**config.mk**
```make
export PLATFORM = asap7
export DESIGN_NAME = video_blend_sched
export DESIGN_NICKNAME = d
export VERILOG_FILES = /design/src/rtl/video_blend_sched.sv
export SDC_FILE = /design/constraint.sdc
export NUM_CORES = 1
export LEC_CHECK = 0
export ABC_CLOCK_PERIOD_IN_PS = 253
export BUFFER_PORTS_ARGS = -buffer_cell BUFx2_ASAP7_75t_R
export CAP_MARGIN = 20
export CELL_PAD_IN_SITES_DETAIL_PLACEMENT = 1
export CELL_PAD_IN_SITES_GLOBAL_PLACEMENT = 2
export CORE_ASPECT_RATIO = 0.8
export CORE_MARGIN = 3
export CORE_UTILIZATION = 35
export CORNER = BC
export CTS_BUF_LIST = BUFx16f_ASAP7_75t_R
export CTS_CLUSTER_SIZE = 10
export DETAILED_ROUTE_END_ITERATION = 8
export PLACE_DENSITY_LB_ADDON = 0.12
export SYNTH_ARGS = -nofsm -noshare
export SYNTH_HDL_FRONTEND = slang
export SYNTH_SLANG_ARGS = --single-unit
```
**constraint.sdc**
```tcl
# times in ps, capacitances in fF
create_clock -name clk -period 253 [get_ports clk]
set_input_delay 12.65 -clock clk [delete_from_list [all_inputs] [get_ports clk]]
set_output_delay 12.65 -clock clk [all_outputs]
set_load 0.5 [all_outputs]
```
**src/rtl/video_blend_sched.sv**
```systemverilog
// Frame-synchronous scheduler for the playfield blend alpha/enable controls.
// Optional irq_o/irq_ack_i handshake is built when VIDEO_BLEND_SCHED_IRQ_EN is defined.
module video_blend_sched #(
    parameter logic VSYNC_POL = 1'b1,
    parameter int   ALPHA_W   = 4,
    parameter int   RATE_W    = 4
) (
    input  logic               clk,
    input  logic               reset_n_i,
    input  logic               vsync_i,
    input  logic               cfg_wr_i,
    input  logic               cfg_blend_en_i,
    input  logic [ALPHA_W-1:0] cfg_target_i,
    input  logic [RATE_W-1:0]  cfg_rate_i,
`ifdef VIDEO_BLEND_SCHED_IRQ_EN
    input  logic               irq_ack_i,
    output logic               irq_o,
`endif
    output logic               cfg_pending_o,
    output logic               blend_en_o,
    output logic [ALPHA_W-1:0] alpha_o,
    output logic               fade_busy_o,
    output logic               fade_done_o
);

    typedef enum logic {IDLE, FADING} state_t;

    // One step toward the target; clamps at the range ends instead of wrapping.
    function automatic logic [ALPHA_W-1:0] step_toward(input logic [ALPHA_W-1:0] cur,
                                                       input logic [ALPHA_W-1:0] tgt);
        logic [ALPHA_W-1:0] res;
        res = cur;
        if (cur < tgt && cur != {ALPHA_W{1'b1}})
            res = cur + ALPHA_W'(1);
        else if (cur > tgt && cur != {ALPHA_W{1'b0}})
            res = cur - ALPHA_W'(1);
        return res;
    endfunction

    state_t             state_q;
    logic               vsync_q;
    logic               pend_q;
    logic               pend_en_q;
    logic [ALPHA_W-1:0] pend_target_q;
    logic [RATE_W-1:0]  pend_rate_q;
    logic               blend_en_q;
    logic [ALPHA_W-1:0] target_q;
    logic [RATE_W-1:0]  rate_q;
    logic [ALPHA_W-1:0] alpha_q;
    logic [RATE_W-1:0]  frame_cnt_q;
    logic               done_q;

    logic               vs_act;
    logic               vs_edge;
    logic [ALPHA_W-1:0] alpha_d;

    assign vs_act  = (vsync_i == VSYNC_POL);
    assign vs_edge = vs_act & ~vsync_q;
    assign alpha_d = step_toward(alpha_q, target_q);

    always_ff @(posedge clk or negedge reset_n_i) begin
        if (!reset_n_i) begin
            state_q       <= IDLE;
            vsync_q       <= 1'b0;
            pend_q        <= 1'b0;
            pend_en_q     <= 1'b0;
            pend_target_q <= '0;
            pend_rate_q   <= '0;
            blend_en_q    <= 1'b0;
            target_q      <= '0;
            rate_q        <= '0;
            alpha_q       <= '0;
            frame_cnt_q   <= '0;
            done_q        <= 1'b0;
        end else begin
            vsync_q <= vs_act;
            done_q  <= 1'b0;

            // A write on an apply edge becomes the next pending set; the old set is applied below.
            if (cfg_wr_i) begin
                pend_q        <= 1'b1;
                pend_en_q     <= cfg_blend_en_i;
                pend_target_q <= cfg_target_i;
                pend_rate_q   <= cfg_rate_i;
            end else if (vs_edge && pend_q) begin
                pend_q <= 1'b0;
            end

            if (vs_edge && pend_q) begin
                blend_en_q <= pend_en_q;
                target_q   <= pend_target_q;
                rate_q     <= pend_rate_q;
                if (pend_rate_q == '0 || alpha_q == pend_target_q) begin
                    alpha_q <= pend_target_q;
                    done_q  <= 1'b1;
                    state_q <= IDLE;
                end else begin
                    frame_cnt_q <= pend_rate_q;
                    state_q     <= FADING;
                end
            end else if (vs_edge && state_q == FADING) begin
                if (frame_cnt_q > RATE_W'(1)) begin
                    frame_cnt_q <= frame_cnt_q - RATE_W'(1);
                end else begin
                    alpha_q     <= alpha_d;
                    frame_cnt_q <= rate_q;
                    if (alpha_d == target_q) begin
                        done_q  <= 1'b1;
                        state_q <= IDLE;
                    end
                end
            end
        end
    end

`ifdef VIDEO_BLEND_SCHED_IRQ_EN
    logic irq_q;

    always_ff @(posedge clk or negedge reset_n_i) begin
        if (!reset_n_i)
            irq_q <= 1'b0;
        else if (done_q)
            irq_q <= 1'b1;
        else if (irq_ack_i)
            irq_q <= 1'b0;
    end

    assign irq_o = irq_q;
`endif

    assign cfg_pending_o = pend_q;
    assign blend_en_o    = blend_en_q;
    assign alpha_o       = alpha_q;
    assign fade_busy_o   = (state_q == FADING);
    assign fade_done_o   = done_q;

endmodule

```
**asap7_excerpts/config.mk**
```make
# Excerpt of asap7/config.mk
# A value set with ?= is a default, which the design's own settings replace.
export DONT_USE_CELLS          = *x1p*_ASAP7* *xp*_ASAP7*
export DONT_USE_CELLS          += SDF* ICG*
export MIN_ROUTING_LAYER       ?= M2
export MIN_CLK_ROUTING_LAYER   ?= M4
export MAX_ROUTING_LAYER       ?= M7
```
**asap7_excerpts/tech.lef**
```lef
# Excerpt of asap7/lef/asap7_tech_1x_201209.lef
LAYER M2
  TYPE ROUTING ;
  DIRECTION HORIZONTAL ;
  WIDTH 0.018 ;
  PITCH 0.045 0.036 ;
END M2
LAYER M3
  TYPE ROUTING ;
  DIRECTION VERTICAL ;
  PITCH 0.036 ;
  WIDTH 0.018 ;
END M3
LAYER M4
  TYPE ROUTING ;
  DIRECTION HORIZONTAL ;
  PITCH 0.048 ;
  WIDTH 0.024 ;
END M4
LAYER M5
  TYPE ROUTING ;
  DIRECTION VERTICAL ;
  PITCH 0.048 ;
  WIDTH 0.024 ;
END M5
LAYER M6
  TYPE ROUTING ;
  DIRECTION HORIZONTAL ;
  PITCH 0.064 ;
  WIDTH 0.032 ;
END M6
LAYER M7
  TYPE ROUTING ;
  DIRECTION VERTICAL ;
  PITCH 0.064 ;
  WIDTH 0.032 ;
  TYPE ROUTING ;
  DIRECTION VERTICAL ;
END M7
# Excerpt of asap7/lef/asap7sc7p5t_28_R_1x_220121a.lef
SITE asap7sc7p5t
  CLASS CORE ;
  SIZE 0.054 BY 0.270 ;
END asap7sc7p5t
```
**asap7_excerpts/setRC.tcl**
```tcl
# Excerpt of asap7/setRC.tcl
# kohm/um and fF/um, for estimates until the routed wires are extracted.
set_layer_rc -layer M2 -resistance 4.62311E-02 -capacitance 1.84542E-01
set_layer_rc -layer M3 -resistance 3.63251E-02 -capacitance 1.53955E-01
set_layer_rc -layer M4 -resistance 2.03083E-02 -capacitance 1.89434E-01
set_layer_rc -layer M5 -resistance 1.93005E-02 -capacitance 1.71593E-01
set_layer_rc -layer M6 -resistance 1.18619E-02 -capacitance 1.76146E-01
set_layer_rc -layer M7 -resistance 1.25311E-02 -capacitance 1.47030E-01
set_wire_rc -signal -resistance 3.23151E-02 -capacitance 1.73323E-01
set_wire_rc -clock -resistance 5.13971E-02 -capacitance 1.44549E-01
```
**asap7_excerpts/cells.lib**
```liberty
/* An excerpt, not the whole library; the values are those that the flow read. It holds, for a
   selection of cell families, the type with the most total area after synthesis of run 1. Some
   cells of the worst setup path after synthesis of run 1 are included. Some of that path's arcs
   have their delay table, with only the index points near the path's slews and loads. Of an arc's
   conditions, only those that set its delay on the path are kept. Further tables are examples, with
   their first few index points only. Units and nominal conditions, the same in each file, are given
   once. Other cells, attributes and tables are omitted. */
/* asap7/lib/NLDM/asap7sc7p5t_AO_RVT_FF_nldm_211120.lib.gz */
library (asap7sc7p5t_AO_RVT_FF_nldm_211120) {
  delay_model : table_lookup;
  capacitive_load_unit (1,ff);
  leakage_power_unit : "1pW";
  time_unit : "1ps";
  voltage_unit : "1V";
  nom_temperature : 0;
  nom_voltage : 0.77;
  operating_conditions (PVT_0P77V_0C) {
    process : 1;
    temperature : 0;
    voltage : 0.77;
  }
  lu_table_template (delay_template_7x7_x1) {
    variable_1 : input_net_transition;
    variable_2 : total_output_net_capacitance;
  }
  cell (AO21x1_ASAP7_75t_R) {
    area : 0.08748;
    leakage_power () {
      value : 82.0151;
    }
    pin (Y) {
      direction : output;
      function : "(A1 * A2) + (B)";
    }
    pin (A1) {
      direction : input;
      capacitance : 0.620008;
    }
    pin (A2) {
      direction : input;
      capacitance : 0.634173;
    }
    pin (B) {
      direction : input;
      capacitance : 0.634463;
    }
  }
  cell (AO32x1_ASAP7_75t_R) {
    area : 0.11664;
    pin (Y) {
      direction : output;
      function : "(A1 * A2 * A3) + (B1 * B2)";
      timing () {
        related_pin : "A3";
        timing_sense : positive_unate;
        timing_type : combinational;
        when : "(A1 * A2 * B1 * !B2)";
        cell_fall (delay_template_7x7_x1) {
          index_1 ("10, 20");
          index_2 ("0.72, 1.44");
          values ( \
            "22.9858, 25.4616", \
            "25.3954, 27.8719" \
          );
        }
      }
      timing () {
        related_pin : "B1";
        timing_sense : positive_unate;
        timing_type : combinational;
        when : "(A1 * A2 * !A3 * B2)";
        cell_fall (delay_template_7x7_x1) {
          index_1 ("5, 10");
          index_2 ("1.44, 2.88");
          values ( \
            "22.8672, 26.9813", \
            "24.1981, 28.2935" \
          );
        }
      }
    }
    pin (A1) {
      direction : input;
      capacitance : 0.555933;
    }
    pin (A2) {
      direction : input;
      capacitance : 0.469737;
    }
    pin (A3) {
      direction : input;
      capacitance : 0.517448;
    }
    pin (B1) {
      direction : input;
      capacitance : 0.485909;
    }
    pin (B2) {
      direction : input;
      capacitance : 0.443089;
    }
  }
}
/* asap7/lib/NLDM/asap7sc7p5t_INVBUF_RVT_FF_nldm_220122.lib.gz */
library (asap7sc7p5t_INVBUF_RVT_FF_nldm_211120) {
  lu_table_template (delay_template_7x7_x1) {
    variable_1 : input_net_transition;
    variable_2 : total_output_net_capacitance;
  }
  cell (BUFx6f_ASAP7_75t_R) {
    area : 0.1458;
    pin (Y) {
      direction : output;
      function : "A";
      timing () {
        related_pin : "A";
        timing_sense : positive_unate;
        timing_type : combinational;
        cell_fall (delay_template_7x7_x1) {
          index_1 ("10, 20, 40");
          index_2 ("2.88, 5.76, 11.52, 23.04");
          values ( \
            "13.3651, 14.9841, 17.745, 22.5971", \
            "16.4406, 18.0847, 20.795, 25.6444", \
            "20.8547, 22.59, 25.426, 30.38" \
          );
        }
      }
    }
    pin (A) {
      direction : input;
      capacitance : 1.33316;
    }
  }
}
/* asap7/lib/NLDM/asap7sc7p5t_OA_RVT_FF_nldm_211120.lib.gz */
library (asap7sc7p5t_OA_RVT_FF_nldm_211120) {
  lu_table_template (delay_template_7x7_x1) {
    variable_1 : input_net_transition;
    variable_2 : total_output_net_capacitance;
  }
  cell (OA21x2_ASAP7_75t_R) {
    area : 0.10206;
    leakage_power () {
      value : 118.393;
    }
    pin (Y) {
      direction : output;
      function : "(A1 * B) + (A2 * B)";
    }
    pin (A1) {
      direction : input;
      capacitance : 0.618357;
    }
    pin (A2) {
      direction : input;
      capacitance : 0.64849;
    }
    pin (B) {
      direction : input;
      capacitance : 0.636321;
    }
  }
  cell (OAI21x1_ASAP7_75t_R) {
    area : 0.11664;
    pin (Y) {
      direction : output;
      function : "(!A1 * !A2) + (!B)";
      timing () {
        related_pin : "A1";
        timing_sense : negative_unate;
        timing_type : combinational;
        cell_rise (delay_template_7x7_x1) {
          index_1 ("10, 20");
          index_2 ("0.72, 1.44");
          values ( \
            "9.12952, 11.0154", \
            "11.6419, 13.9745" \
          );
        }
      }
    }
    pin (A1) {
      direction : input;
      capacitance : 1.23921;
    }
    pin (A2) {
      direction : input;
      capacitance : 1.07892;
    }
    pin (B) {
      direction : input;
      capacitance : 1.37889;
    }
  }
}
/* asap7/lib/NLDM/asap7sc7p5t_SIMPLE_RVT_FF_nldm_211120.lib.gz */
library (asap7sc7p5t_SIMPLE_RVT_FF_nldm_250407) {
  lu_table_template (delay_template_7x7) {
    variable_1 : input_net_transition;
    variable_2 : total_output_net_capacitance;
  }
  cell (OR4x1_ASAP7_75t_R) {
    area : 0.10206;
    pin (Y) {
      direction : output;
      function : "(A) + (B) + (C) + (D)";
      timing () {
        related_pin : "D";
        timing_sense : positive_unate;
        timing_type : combinational;
        cell_fall (delay_template_7x7) {
          index_1 ("5, 10, 20");
          index_2 ("0.72, 1.44");
          values ( \
            "25.4774, 28.3551", \
            "26.2724, 29.148", \
            "27.7786, 30.6621" \
          );
        }
      }
    }
    pin (A) {
      direction : input;
      capacitance : 0.65693;
    }
    pin (B) {
      direction : input;
      capacitance : 0.613645;
    }
    pin (C) {
      direction : input;
      capacitance : 0.612334;
    }
    pin (D) {
      direction : input;
      capacitance : 0.630443;
    }
  }
  cell (XNOR2x1_ASAP7_75t_R) {
    area : 0.17496;
    pin (Y) {
      direction : output;
      function : "(A * B) + (!A * !B)";
      timing () {
        related_pin : "B";
        timing_sense : positive_unate;
        timing_type : combinational;
        when : "A";
        cell_fall (delay_template_7x7) {
          index_1 ("10, 20");
          index_2 ("2.88, 5.76, 11.52");
          values ( \
            "19.374, 25.3237, 36.9455", \
            "22.3421, 28.3124, 39.9252" \
          );
        }
      }
    }
    pin (A) {
      direction : input;
      capacitance : 1.68122;
    }
    pin (B) {
      direction : input;
      capacitance : 1.69924;
    }
  }
}
/* asap7/lib/NLDM/asap7sc7p5t_SEQ_RVT_FF_nldm_220123.lib */
library (asap7sc7p5t_SEQ_RVT_FF_nldm_220123) {
  lu_table_template (delay_template_7x7) {
    variable_1 : input_net_transition;
    variable_2 : total_output_net_capacitance;
  }
  power_lut_template (passive_power_template_7x1) {
    variable_1 : input_transition_time;
  }
  cell (DFFASRHQNx1_ASAP7_75t_R) {
    area : 0.37908;
    leakage_power () {
      value : 190.671;
    }
    pin (QN) {
      direction : output;
      function : "IQN";
      timing () {
        related_pin : "CLK";
        timing_sense : non_unate;
        timing_type : rising_edge;
        cell_fall (delay_template_7x7) {
          index_1 ("5, 10");
          index_2 ("0.72, 1.44");
          values ( \
            "36.5224, 40.4407", \
            "38.0546, 41.9779" \
          );
        }
      }
    }
    pin (CLK) {
      direction : input;
      capacitance : 0.503152;
      internal_power () {
        when : "(!D * !RESETN * !SETN * !QN)";
        rise_power (passive_power_template_7x1) {
          index_1 ("5, 10, 20");
          values ( \
            "0.3345, 0.32966, 0.324972" \
          );
        }
      }
    }
    pin (D) {
      direction : input;
      capacitance : 0.623429;
    }
    pin (RESETN) {
      direction : input;
      capacitance : 0.802909;
    }
    pin (SETN) {
      direction : input;
      capacitance : 1.16446;
    }
    ff (IQN,IQNN) {
      clear : "!SETN";
      clocked_on : "CLK";
      next_state : "!D";
      preset : "!RESETN";
    }
  }
}
```
# == The excerpt's cells in the synthesized netlist of run 1 ==
# synth_cells_by_type
cell_type,n,area_um2
DFFASRHQNx1,30,11.372
OA21x2,15,1.531
AO21x1,15,1.312
OR4x1,7,0.714
OAI21x1,5,0.583
AO32x1,3,0.350
BUFx6f,2,0.292
XNOR2x1,1,0.175
other types (32),130,13.355
total,208,29.685

# == Worst setup path after synthesis of run 1, arc by arc ==
# OpenSTA, ideal clock, no wires.
# synth_launch
kind,register to register
launch_clk_at_ps,0.0
# synth_arcs
cell_type,arc,edge_in_out,input_slew_ps,output_load_fF,arc_delay_ps,t_out_ps
DFFASRHQNx1,CLK->QN,rise->fall,0.0,1.33,38.3,38.3
BUFx6f,A->Y,fall->fall,18.3,8.58,18.9,57.2
XNOR2x1,B->Y,fall->fall,11.0,3.24,20.4,77.6
OA211x2,B->Y,fall->fall,19.8,1.62,30.6,108.2
AO32x1,A3->Y,fall->fall,11.7,1.27,25.3,133.5
OR4x1,D->Y,fall->fall,11.4,0.49,25.5,159.0
AO32x1,B1->Y,fall->fall,8.7,1.84,25.0,184.0
OAI21x1,A1->Y,fall->rise,14.0,0.62,9.9,193.9
# synth_capture
arrival_time_ps,193.9
t_required_ps,237.9
slack_ps,44.0

==> results of run 1 <==
-- path summary, 6_finish.rpt --
check	from	to	slack (ps)	cells past startpoint
worst min register to register	rate_q[1]$_DFFE_PN0P_	rate_q[1]$_DFFE_PN0P_	39	1
min in group asynchronous	reset_n_i	pend_en_q$_DFFE_PN0P_	7	2
max in group asynchronous	reset_n_i	fade_busy_o$_DFFE_PN0P_	220	2
worst max-delay path	alpha_o[0]$_DFFE_PN0P_	fade_done_o$_DFF_PN0_	26	6
worst min-delay path	cfg_rate_i[1]	pend_rate_q[1]$_DFFE_PN0P_	5	3
worst max register to register	alpha_o[0]$_DFFE_PN0P_	fade_done_o$_DFF_PN0_	26	6
-- area by class of cell --
class                   count  share of cell area (%)
flip-flops and latches     30                   31.39
clock buffers               5                   4.427
tie cells                  30                   3.622
well taps                  58                   4.668
repair buffers             39                   8.129
clock inverters             3                  0.5634
multi-input cells         148                   45.15
inverters                  16                   2.052
-- metal layers --
| metal | GRT usage (%) | up-vias | routed length (um) | share of wire (%) |
|---|---|---|---|---|
| M1 | - | 827 | - | - |
| M2 | 9.088 | 1269 | 306 | 45 |
| M3 | 5.818 | 97 | 275 | 41 |
| M4 | 2.152 | 15 | 77 | 11 |
| M5 | 0.7175 | 0 | 16 | 2.4 |
| M6 | 0 | 0 | 0 | 0 |
| M7 | 0 | - | 0 | 0 |
-- cells in the mapped netlist (all sizes together) --
| cell type | instances |
|---|---|
| AOI22 | 2 |
| AND5 | 1 |
| AO31 | 3 |
| OAI22 | 3 |
| OR4 | 8 |
| AOI21 | 8 |
| AO222 | 1 |
| AO22 | 1 |
| AO211 | 1 |
| OA211 | 5 |
| XOR2 | 3 |
| XNOR2 | 8 |
| OAI21 | 5 |
| OA21 | 15 |
| INV | 16 |
| OR2 | 6 |
| TIEHI | 1 |
| NOR2 | 13 |
| OR3 | 9 |
| AND4 | 6 |
| AO221 | 1 |
| OA222 | 1 |
| NAND2 | 12 |
| AND2 | 10 |
| NAND3 | 1 |
| AO32 | 3 |
| OA31 | 1 |
| AO21 | 15 |
| BUF | 13 |
| AND3 | 6 |
| DFFASRHQN | 30 |
-- logic make-up (layout without fill, tap and decap cells) --
logic type / Yosys count / after routing / share of synthesized area, %
xor+xnor: 11 / 11 / 5.992
simple gates: 72 / 72 / 22.84
buf+inv: 29 / 63 / 6.434
compound gates: 65 / 65 / 26.28
flops: 30 / 30 / 38.31
other cells: 1 / 30 / 0.1473
-- what timing repair did --
action	in CTS	in global routing
gates resized for setup	0	0
endpoints found under the hold margin	24	0
hold buffers	12	0
endpoints found under the setup margin	0	0
-- power groups by stage --
stage / Clock [uW] / Combinational [uW] / Sequential (uW)
after detailed placement: 0 / 554 / 282
final: 272 / 560 / 280
after floorplan: 0 / 505 / 260
after global placement: 0 / 556 / 282
after CTS: 275 / 560 / 280
after global routing: 281 / 586 / 284
-- registers in the layout, indices dropped and copies added, names as in the netlist, 4 cells and up --
signal	count
pend_rate_q	4
target_q	4
alpha_o	4
pend_target_q	4
frame_cnt_q	4
rate_q	4
-- per-stage QoR --
stage	power, uW	utilization (%)	worst slack, ps	hold WS (ps)
3_3_place_gp	838.2	41.76	34.12	16.08
2_1_floorplan	764.1	-	44.03	-4.254
5_1_grt	1151	45.10	19.58	4.278
4_1_cts	1115	45.10	29.81	3.888
3_5_place_dp	836.7	41.76	32.05	16.19
6_report	1111	45.10	26.05	4.928
-- critical path, cell delays in order, from the launching register on --
cell and delay, ps:
DFFASRHQNx1_ASAP7_75t_R 70, INVx2_ASAP7_75t_R 20, OA211x2_ASAP7_75t_R 30, AO32x1_ASAP7_75t_R 26, OR4x1_ASAP7_75t_R 27, AO32x1_ASAP7_75t_R 27, OAI21x1_ASAP7_75t_R 11
==> impl_summary.log, run 1 <==
INFO  metric outcome = completed
INFO  metric share_of_total_power_in_the_clock_network = 24.4%
INFO  metric start_util = 36.95%
INFO  metric num-nets-final = 283
INFO  metric synth_seq_cells = 30
INFO  metric end_kind = flip-flop
INFO  metric final_antenna_net_count = 0
INFO  metric count_of_fill_cells_added_during_filler_insertion = 536
INFO  metric placed_cells_incl_taps = 309
INFO  metric stdcell_count = 329
INFO  metric register_area = 11.37 um^2
INFO  metric timing.clock.skew = 2.415 ps
INFO  metric cap_viol_max_count = 0
INFO  metric cts_post_setup_buffers_inserted = 0
INFO  metric power.share.sequential = 25.2%
INFO  metric port-buffer-count = 20
INFO  metric max_freq = 4.406 GHz
INFO  metric synth_area = 29.69 um^2
INFO  metric startpoint_types = flip-flop
INFO  metric post-route-min-period = 227.0 ps
INFO  metric last_weighted_congestion_value_of_the_routability_driven_placer = 0.5787
INFO  metric critical_path_arrival = 244 ps
INFO  metric yosysWarnings = 1
INFO  metric num_antenna_cells = 0
INFO  metric vias_per_cell = 6.711
INFO  metric top_library_cells_by_usage_in_the_layout_fill_and_taps_aside = BUFx2_ASAP7_75t_R, DFFASRHQNx1_ASAP7_75t_R, TIEHIx1_ASAP7_75t_R
INFO  metric synth_top_area_share = 38.31%
INFO  metric hpwl_after_detailed_placement = 506.1 um
INFO  metric cts.clk_slew.worst_paths = 9 ps
INFO  metric drive_above_1_share = 39.85%
INFO  metric critical_path_peak_fanout = 10
INFO  metric post-route-period-util = 89.70%
INFO  metric syn-mean-instance-area = 0.1427 um^2
INFO  metric floorplan.rows = 29
INFO  metric drt_pre_antenna_iters = 3
INFO  metric synth_top_cell_by_area = DFFASRHQNx1_ASAP7_75t_R
INFO  metric p_int = 695.9 uW
INFO  metric multi_input_area = 16.36 um^2
INFO  metric irDropWorstVdd = 9.590 mV
INFO  metric setup_violations = 0
INFO  metric synth_cell_types = 40
INFO  metric max-slew-margin-rel = 68.15%
INFO  metric setup.worst_path.class = reg2reg
INFO  metric yosysSeqAreaShare = 38.31%
INFO  metric num_io_pins = 21
INFO  metric post-route-cell-area = 36.23 um^2
INFO  metric fp.coreArea = 80.34 um^2
INFO  metric grt_start_max_net_pins = 31
INFO  metric post_dp_cell_area = 33.55 um^2
INFO  metric critPathRequiredTime = 270 ps
INFO  metric synthTopCellsByArea = DFFASRHQNx1_ASAP7_75t_R, OA21x2_ASAP7_75t_R, AO21x1_ASAP7_75t_R
INFO  metric cts_inserted_buffers = 5
INFO  metric chipHeight = 14.24 um
INFO  metric worst-slew-pin-transition = 101.9 ps
INFO  metric power.combinational.fraction = 50.4%
INFO  metric die_area = 232.0 um^2
INFO  metric power_density = 30,680 mW/mm^2
INFO  metric drt-wirelength-per-cell = 2.052 um
INFO  metric grt_setup_unrepaired = false
INFO  metric switching_power = 415.5 uW
INFO  metric leakagePower = 0.01961 uW
INFO  metric detail_route.drc_violations = 0
INFO  metric cts_root_buf = BUFx16f_ASAP7_75t_R
INFO  metric clock_tree_from_tritoncts = done
INFO  metric hold_class = in2reg
INFO  metric total_routing_usage_reported_by_global_routing = 3.624%
INFO  metric detailroute.via_count = 2,208
INFO  metric detailedRoute.firstIterationViolations = 39
INFO  metric clk_latency = 32 ps
INFO  metric hold_violations = 0
INFO  metric final_max_slew_viol_count = 0
INFO  metric drt_wl_total = 675 um
INFO  metric cts_htree_levels = 2
INFO  metric ctsLongestPathBuffers = 2
INFO  metric areaGrowthSynthToFinish = 22.05%
INFO  metric final.setup.tns = 0 ps
INFO  metric die_w = 16.30 um
INFO  metric number_of_global_route_vias_before_repair = 2,002
INFO  metric gr-total-overflow = 0
INFO  metric wire_length_of_the_first_global_routing_pass = 1.069 mm
INFO  metric numClockSinks = 30
INFO  metric p_sw_share = 37.39%
INFO  metric netlist_instances = 208
INFO  metric most_frequent_standard_cell_in_the_layout_excluding_fill_and_tap_cells = BUFx2_ASAP7_75t_R
(Power assumes the default switching activity.)
==> inputs of run 2 (changes only) <==
--- a/config.mk
+++ b/config.mk
@@ -12,7 +12,7 @@
 export CELL_PAD_IN_SITES_GLOBAL_PLACEMENT = 2
 export CORE_ASPECT_RATIO = 0.8
 export CORE_MARGIN = 3
-export CORE_UTILIZATION = 35
+export CORE_UTILIZATION = 41
 export CORNER = BC
 export CTS_BUF_LIST = BUFx16f_ASAP7_75t_R
 export CTS_CLUSTER_SIZE = 10
==> run 2 against run 1 <==
Sequential share of layout area is 0.13 points lower; via count is 3.2% lower; clock skew is 0.53 ps higher; register-to-register slack better by 3 ps; sequential power hardly changed; cell area is 0.40% higher; largest cell class unchanged.
==> impl_summary.log, run 2 (synthesis results as in run 1) <==
INFO  metric num_antenna_cells = 0
INFO  metric hold-path-cell-count = 3
INFO  metric outcome = completed
INFO  metric cts_htree_levels = 2
INFO  metric setup_violations = 0
INFO  metric die_w = 15.51 um
INFO  metric cap_viol_max_count = 0
INFO  metric hold_path_startpoint = cfg_target_i[3]
INFO  metric final_antenna_net_count = 0
INFO  metric top_library_cells_by_usage_in_the_layout_fill_and_taps_aside = BUFx2_ASAP7_75t_R, DFFASRHQNx1_ASAP7_75t_R, TIEHIx1_ASAP7_75t_R
INFO  metric placed_cells_incl_taps = 308
INFO  metric cts_post_setup_buffers_inserted = 0
INFO  metric worstSetupPathDepth = 7
INFO  metric cts.clk_slew.worst_paths = 8 ps
INFO  metric count_of_fill_cells_added_during_filler_insertion = 502
INFO  metric leakagePower = 0.01987 uW
INFO  metric drt-wirelength-per-cell = 1.994 um
INFO  metric irDropWorstVdd = 8.599 mV
INFO  metric r2r.worst_path.cells = 7
INFO  metric post_cts_resized = 0
INFO  metric hpwl_after_detailed_placement = 506.8 um
INFO  metric most_frequent_standard_cell_in_the_layout_excluding_fill_and_tap_cells = BUFx2_ASAP7_75t_R
INFO  metric drt_wl_total = 654 um
INFO  metric die_area = 211.1 um^2
INFO  metric hold_class = in2reg
INFO  metric worst_setup_path_startpoint = alpha_o[1]$_DFFE_PN0P_
INFO  metric vias_per_cell = 6.518
INFO  metric holdBufCountCts = 12
INFO  metric end_kind = flip-flop
INFO  metric fp.coreArea = 68.89 um^2
INFO  metric r2r_start = alpha_o[1]$_DFFE_PN0P_
INFO  metric crit_path_cell_trace = BUFx3 > XOR2x2 > OA21x2 > OA31x2 > OR4x1 > AO32x1 > OAI21x1
INFO  metric total_routing_usage_reported_by_global_routing = 3.755%
INFO  metric port-buffer-count = 20
INFO  metric cts_inserted_buffers = 5
INFO  metric start_util = 43.09%
INFO  metric max-slew-margin-rel = 69.14%
INFO  metric final_max_slew_viol_count = 0
INFO  metric detailedRoute.firstIterationViolations = 49
INFO  metric critical_path_arrival = 240 ps
INFO  metric max_freq = 4.458 GHz
INFO  metric last_weighted_congestion_value_of_the_routability_driven_placer = 0.5802
INFO  metric final.setup.tns = 0 ps
INFO  metric number_of_global_route_vias_before_repair = 1,964
INFO  metric drt_pre_antenna_iters = 4
INFO  metric gr-total-overflow = 0
INFO  metric chipHeight = 13.61 um
INFO  metric slowest_delay = 62 ps
INFO  metric clock_tree_from_tritoncts = done
INFO  metric timing.clock.skew = 2.945 ps
INFO  metric critPathRequiredTime = 269 ps
INFO  metric grt_setup_unrepaired = false
INFO  metric post-route-min-period = 224.3 ps
INFO  metric worst-slew-pin-transition = 98.75 ps
INFO  metric areaGrowthSynthToFinish = 22.54%
INFO  metric num-nets-final = 286
INFO  metric crit_slowest_cell = DFFASRHQNx1_ASAP7_75t_R
INFO  metric startpoint_types = flip-flop
INFO  metric critical_path.top_delay_family = compound AO/OA/AOI/OAI gates
INFO  metric detail_route.drc_violations = 0
INFO  metric worst-r2r-setup-slack = 29 ps
INFO  metric post-route-period-util = 88.67%
INFO  metric detailroute.via_count = 2,138
INFO  metric setup.worst_path.class = reg2reg
INFO  metric cts_root_buf = BUFx16f_ASAP7_75t_R
INFO  metric power_density = 30,860 mW/mm^2
INFO  metric critical_path_peak_fanout = 8
INFO  metric stdcell_count = 328
INFO  metric crit_buf_inv = 1
INFO  metric drive_above_1_share = 40.51%
INFO  metric clk_latency = 32 ps
INFO  metric hold_violations = 0
INFO  metric grt_start_max_net_pins = 31
INFO  metric ctsLongestPathBuffers = 2
INFO  metric wire_length_of_the_first_global_routing_pass = 1.032 mm
INFO  metric numClockSinks = 30
INFO  metric floorplan.rows = 27
INFO  metric num_io_pins = 21
-- run 2: changes by cell type in the layout (fill, tap and decap cells not counted) --
cell	before	now
BUFx3_ASAP7_75t_R	7	10
INVx3_ASAP7_75t_R	2	0
INVx2_ASAP7_75t_R	4	5
INVx4_ASAP7_75t_R	0	1
-- run 2: layer usage --
metal	vias up	global-route usage, %	wire length [um]	part of all wire [%]
M3	92	6.703	281	43
M5	0	0.5788	11	1.7
M4	14	2.012	61	9.3
M2	1199	8.921	300	46
M6	0	0	0	0
M7	-	0	0	0
M1	833	-	-	-
-- run 2: final timing paths --
path	to
worst max-delay path	fade_done_o$_DFF_PN0_
worst min-delay path	pend_target_q[3]$_DFFE_PN0P_
worst max register to register	fade_done_o$_DFF_PN0_
worst min register to register	rate_q[1]$_DFFE_PN0P_
max in group asynchronous	fade_done_o$_DFF_PN0_
min in group asynchronous	blend_en_o$_DFFE_PN0P_
-- run 2: power breakdown --
| group | switching [uW] | total (uW) | internal (uW) |
|---|---|---|---|
| clock network | 85.3 | 270 | 184 |
| registers | 65.1 | 283 | 218 |
| logic | 263 | 570 | 307 |
| total | 413 | 1120 | 709 |
-- run 2: final cells by class --
| type | count | area [um^2] | area share, % |
|---|---|---|---|
| timing repair buffer | 42 | 3.208 | 8.818 |
| clock inverter | 3 | 0.2041 | 0.5611 |
| clock buffer | 5 | 1.604 | 4.409 |
| inverter | 16 | 0.7436 | 2.044 |
| sequential | 30 | 11.37 | 31.26 |
| tie | 30 | 1.312 | 3.607 |
| multi-input combinational | 148 | 16.36 | 44.97 |
| tap | 54 | 1.575 | 4.329 |
-- run 2: worst min-delay path, cell delays in order --
cell and delay [ps]:
BUFx2_ASAP7_75t_R 10, BUFx2_ASAP7_75t_R 12, AO21x1_ASAP7_75t_R 13
-- run 2: metrics by stage --
stage / worst slack, ps / instance area (um^2) / total power (uW) / hold WS, ps / util [%]
2_1_floorplan: 44.03 / 30.95 / 764.1 / -4.254 / -
3_3_place_gp: 32.90 / 33.69 / 851.5 / 16.24 / 48.91
3_5_place_dp: 31.92 / 33.69 / 851.2 / 16.06 / 48.91
4_1_cts: 29.27 / 36.38 / 1127 / 4.648 / 52.80
5_1_grt: 22.41 / 36.38 / 1161 / 4.526 / 52.80
6_report: 28.67 / 36.38 / 1122 / 4.974 / 52.80
==> inputs of run 3 (changes only) <==
--- a/config.mk
+++ b/config.mk
@@ -17,7 +17,8 @@
 export CTS_BUF_LIST = BUFx16f_ASAP7_75t_R
 export CTS_CLUSTER_SIZE = 10
 export DETAILED_ROUTE_END_ITERATION = 8
-export PLACE_DENSITY_LB_ADDON = 0.12
+export MAX_ROUTING_LAYER = M5
+export PLACE_DENSITY_LB_ADDON = 0.08
 export SYNTH_ARGS = -nofsm -noshare
 export SYNTH_HDL_FRONTEND = slang
 export SYNTH_SLANG_ARGS = --single-unit
==> run 3 against run 2 <==
Utilization is 0.13 points lower; sequential power hardly changed; routed wire length fell by 1.2%; via count grew 2.3%; final cell count is 0.30% lower; power fell by 0.47%; largest power group unchanged; highest routed layer unchanged.
==> impl_summary.log, run 3 (synthesis results as in run 1) <==
INFO  metric max-slew-margin-rel = 69.68%
INFO  metric setup_violations = 0
INFO  metric max_freq = 4.459 GHz
INFO  metric floorplan.rows = 27
INFO  metric numClockSinks = 30
INFO  metric power.combinational.fraction = 50.6%
INFO  metric port-buffer-count = 20
INFO  metric num-nets-final = 285
INFO  metric p_int = 702.8 uW
INFO  metric post_cts_resized = 0
INFO  metric drt_wl_total = 646 um
INFO  metric final_max_slew_viol_count = 0
INFO  metric worst_setup_path_startpoint = alpha_o[2]$_DFFE_PN0P_
INFO  metric critPathRequiredTime = 269 ps
INFO  metric num_antenna_cells = 0
INFO  metric cts.clk_slew.worst_paths = 8 ps
INFO  metric top_library_cells_by_usage_in_the_layout_fill_and_taps_aside = BUFx2_ASAP7_75t_R, DFFASRHQNx1_ASAP7_75t_R, TIEHIx1_ASAP7_75t_R
INFO  metric total_routing_usage_reported_by_global_routing = 4.771%
INFO  metric final.setup.tns = 0 ps
INFO  metric detail_route.drc_violations = 0
INFO  metric power_density = 30,780 mW/mm^2
INFO  metric hold_violations = 0
INFO  metric post-route-period-util = 88.65%
INFO  metric r2r_start = alpha_o[2]$_DFFE_PN0P_
INFO  metric critical_path_arrival = 241 ps
INFO  metric detailroute.via_count = 2,188
INFO  metric most_frequent_standard_cell_in_the_layout_excluding_fill_and_tap_cells = BUFx2_ASAP7_75t_R
INFO  metric number_of_global_route_vias_before_repair = 1,973
INFO  metric post-route-min-period = 224.3 ps
INFO  metric start_util = 43.09%
INFO  metric clk_latency = 32 ps
INFO  metric ctsLongestPathBuffers = 2
INFO  metric gr-total-overflow = 0
INFO  metric worst-slew-pin-transition = 97.03 ps
INFO  metric cts_inserted_buffers = 5
INFO  metric post_dp_cell_area = 33.61 um^2
INFO  metric drive_above_1_share = 40.29%
INFO  metric crit_path_end = fade_done_o$_DFF_PN0_
INFO  metric cap_viol_max_count = 0
INFO  metric outcome = completed
INFO  metric drt-wirelength-per-cell = 1.976 um
INFO  metric areaGrowthSynthToFinish = 22.25%
INFO  metric clock_tree_from_tritoncts = done
INFO  metric drt_pre_antenna_iters = 2
INFO  metric hold_ws = 5.032 ps
INFO  metric die_area = 211.1 um^2
INFO  metric leakagePower = 0.01981 uW
INFO  metric vias_per_cell = 6.691
INFO  metric timing.clock.skew = 2.381 ps
INFO  metric power.share.sequential = 25.1%
INFO  metric critical_path_peak_fanout = 5
INFO  metric chipHeight = 13.61 um
INFO  metric hpwl_after_detailed_placement = 495.2 um
INFO  metric cts_htree_levels = 2
INFO  metric r2r.worst_path.cells = 6
INFO  metric startpoint_types = flip-flop
INFO  metric grt_setup_unrepaired = false
INFO  metric p_sw_share = 37.08%
INFO  metric power.total = 1117 uW
INFO  metric regToRegEndpoint = fade_done_o$_DFF_PN0_
INFO  metric wire_length_of_the_first_global_routing_pass = 1.005 mm
INFO  metric share_of_total_power_in_the_clock_network = 24.3%
INFO  metric hold_class = in2reg
INFO  metric last_weighted_congestion_value_of_the_routability_driven_placer = 0.5906
INFO  metric post-route-cell-area = 36.29 um^2
INFO  metric cts_root_buf = BUFx16f_ASAP7_75t_R
INFO  metric die_w = 15.51 um
INFO  metric setup.worst_path.class = reg2reg
INFO  metric detailedRoute.firstIterationViolations = 154
INFO  metric final_antenna_net_count = 0
INFO  metric worst-r2r-setup-slack = 29 ps
INFO  metric end_kind = flip-flop
INFO  metric num_io_pins = 21
INFO  metric irDropWorstVdd = 7.530 mV
INFO  metric fp.coreArea = 68.89 um^2
INFO  metric grt_start_max_net_pins = 31
INFO  metric switching_power = 414.3 uW
run 3: changes by cell type in the layout (fill, tap and decap cells not counted):
| cell | delta |
|---|---|
| BUFx3_ASAP7_75t_R | -1 |
run 3: power groups by stage:
stage | Clock, uW | Combinational [uW] | Sequential [uW]
after global routing | 280 | 590 | 284
after global placement | 0 | 561 | 282
after detailed placement | 0 | 561 | 283
after floorplan | 0 | 505 | 260
after CTS | 273 | 567 | 280
final | 272 | 566 | 280
run 3: repair_timing:
action | in CTS | in global routing
setup buffers | 0 | 0
hold endpoints to repair | 25 | 0
hold buffers | 12 | 0
run 3: final cells by class:
| class | count | area [um^2] |
|---|---|---|
| fill | 478 | 32.60 |
| multi-input combinational | 148 | 16.36 |
| sequential | 30 | 11.37 |
| timing repair buffer | 41 | 3.120 |
| clock buffer | 5 | 1.604 |
| tap | 54 | 1.575 |
| tie | 30 | 1.312 |
| inverter | 16 | 0.7436 |
| clock inverter | 3 | 0.2041 |
run 3: how the worst min path moves through the flow:
stage                   startpoint                          to  depth (start not counted)
global route         cfg_rate_i[2]  pend_rate_q[2]$_DFFE_PN0P_                          3
finish               cfg_rate_i[0]  pend_rate_q[0]$_DFFE_PN0P_                          3
global placement           vsync_i           vsync_q$_DFF_PN0_                          1
detailed placement         vsync_i           vsync_q$_DFF_PN0_                          1
CTS                 cfg_blend_en_i       pend_en_q$_DFFE_PN0P_                          3
floorplan                reset_n_i      alpha_o[0]$_DFFE_PN0P_                          0
run 3: per-layer routing:
layer / wire, um / track usage [%]
M2: 286 / 8.592
M3: 276 / 6.459
M4: 60 / 1.884
M5: 21 / 0.9454
M6: 0 / -
M7: 0 / -
run 3: worst max-delay path: stages, from the launching register on:
cell and delay [ps]:
DFFASRHQNx1_ASAP7_75t_R 55, XNOR2x1_ASAP7_75t_R 29, OA211x2_ASAP7_75t_R 34, AO32x1_ASAP7_75t_R 26
OR4x1_ASAP7_75t_R 27, AO32x1_ASAP7_75t_R 26, OAI21x1_ASAP7_75t_R 11
run 3: per-stage QoR:
| stage | setup WS (ps) | instances | util, % |
|---|---|---|---|
| final | 28.72 | 327 | 52.68 |
| after global routing | 22.14 | 327 | 52.68 |
| after CTS | 29.32 | 327 | 52.68 |
| after detailed placement | 31.94 | 307 | 48.78 |
| after global placement | 34.42 | 307 | 48.78 |
| after floorplan | 44.03 | 237 | - |
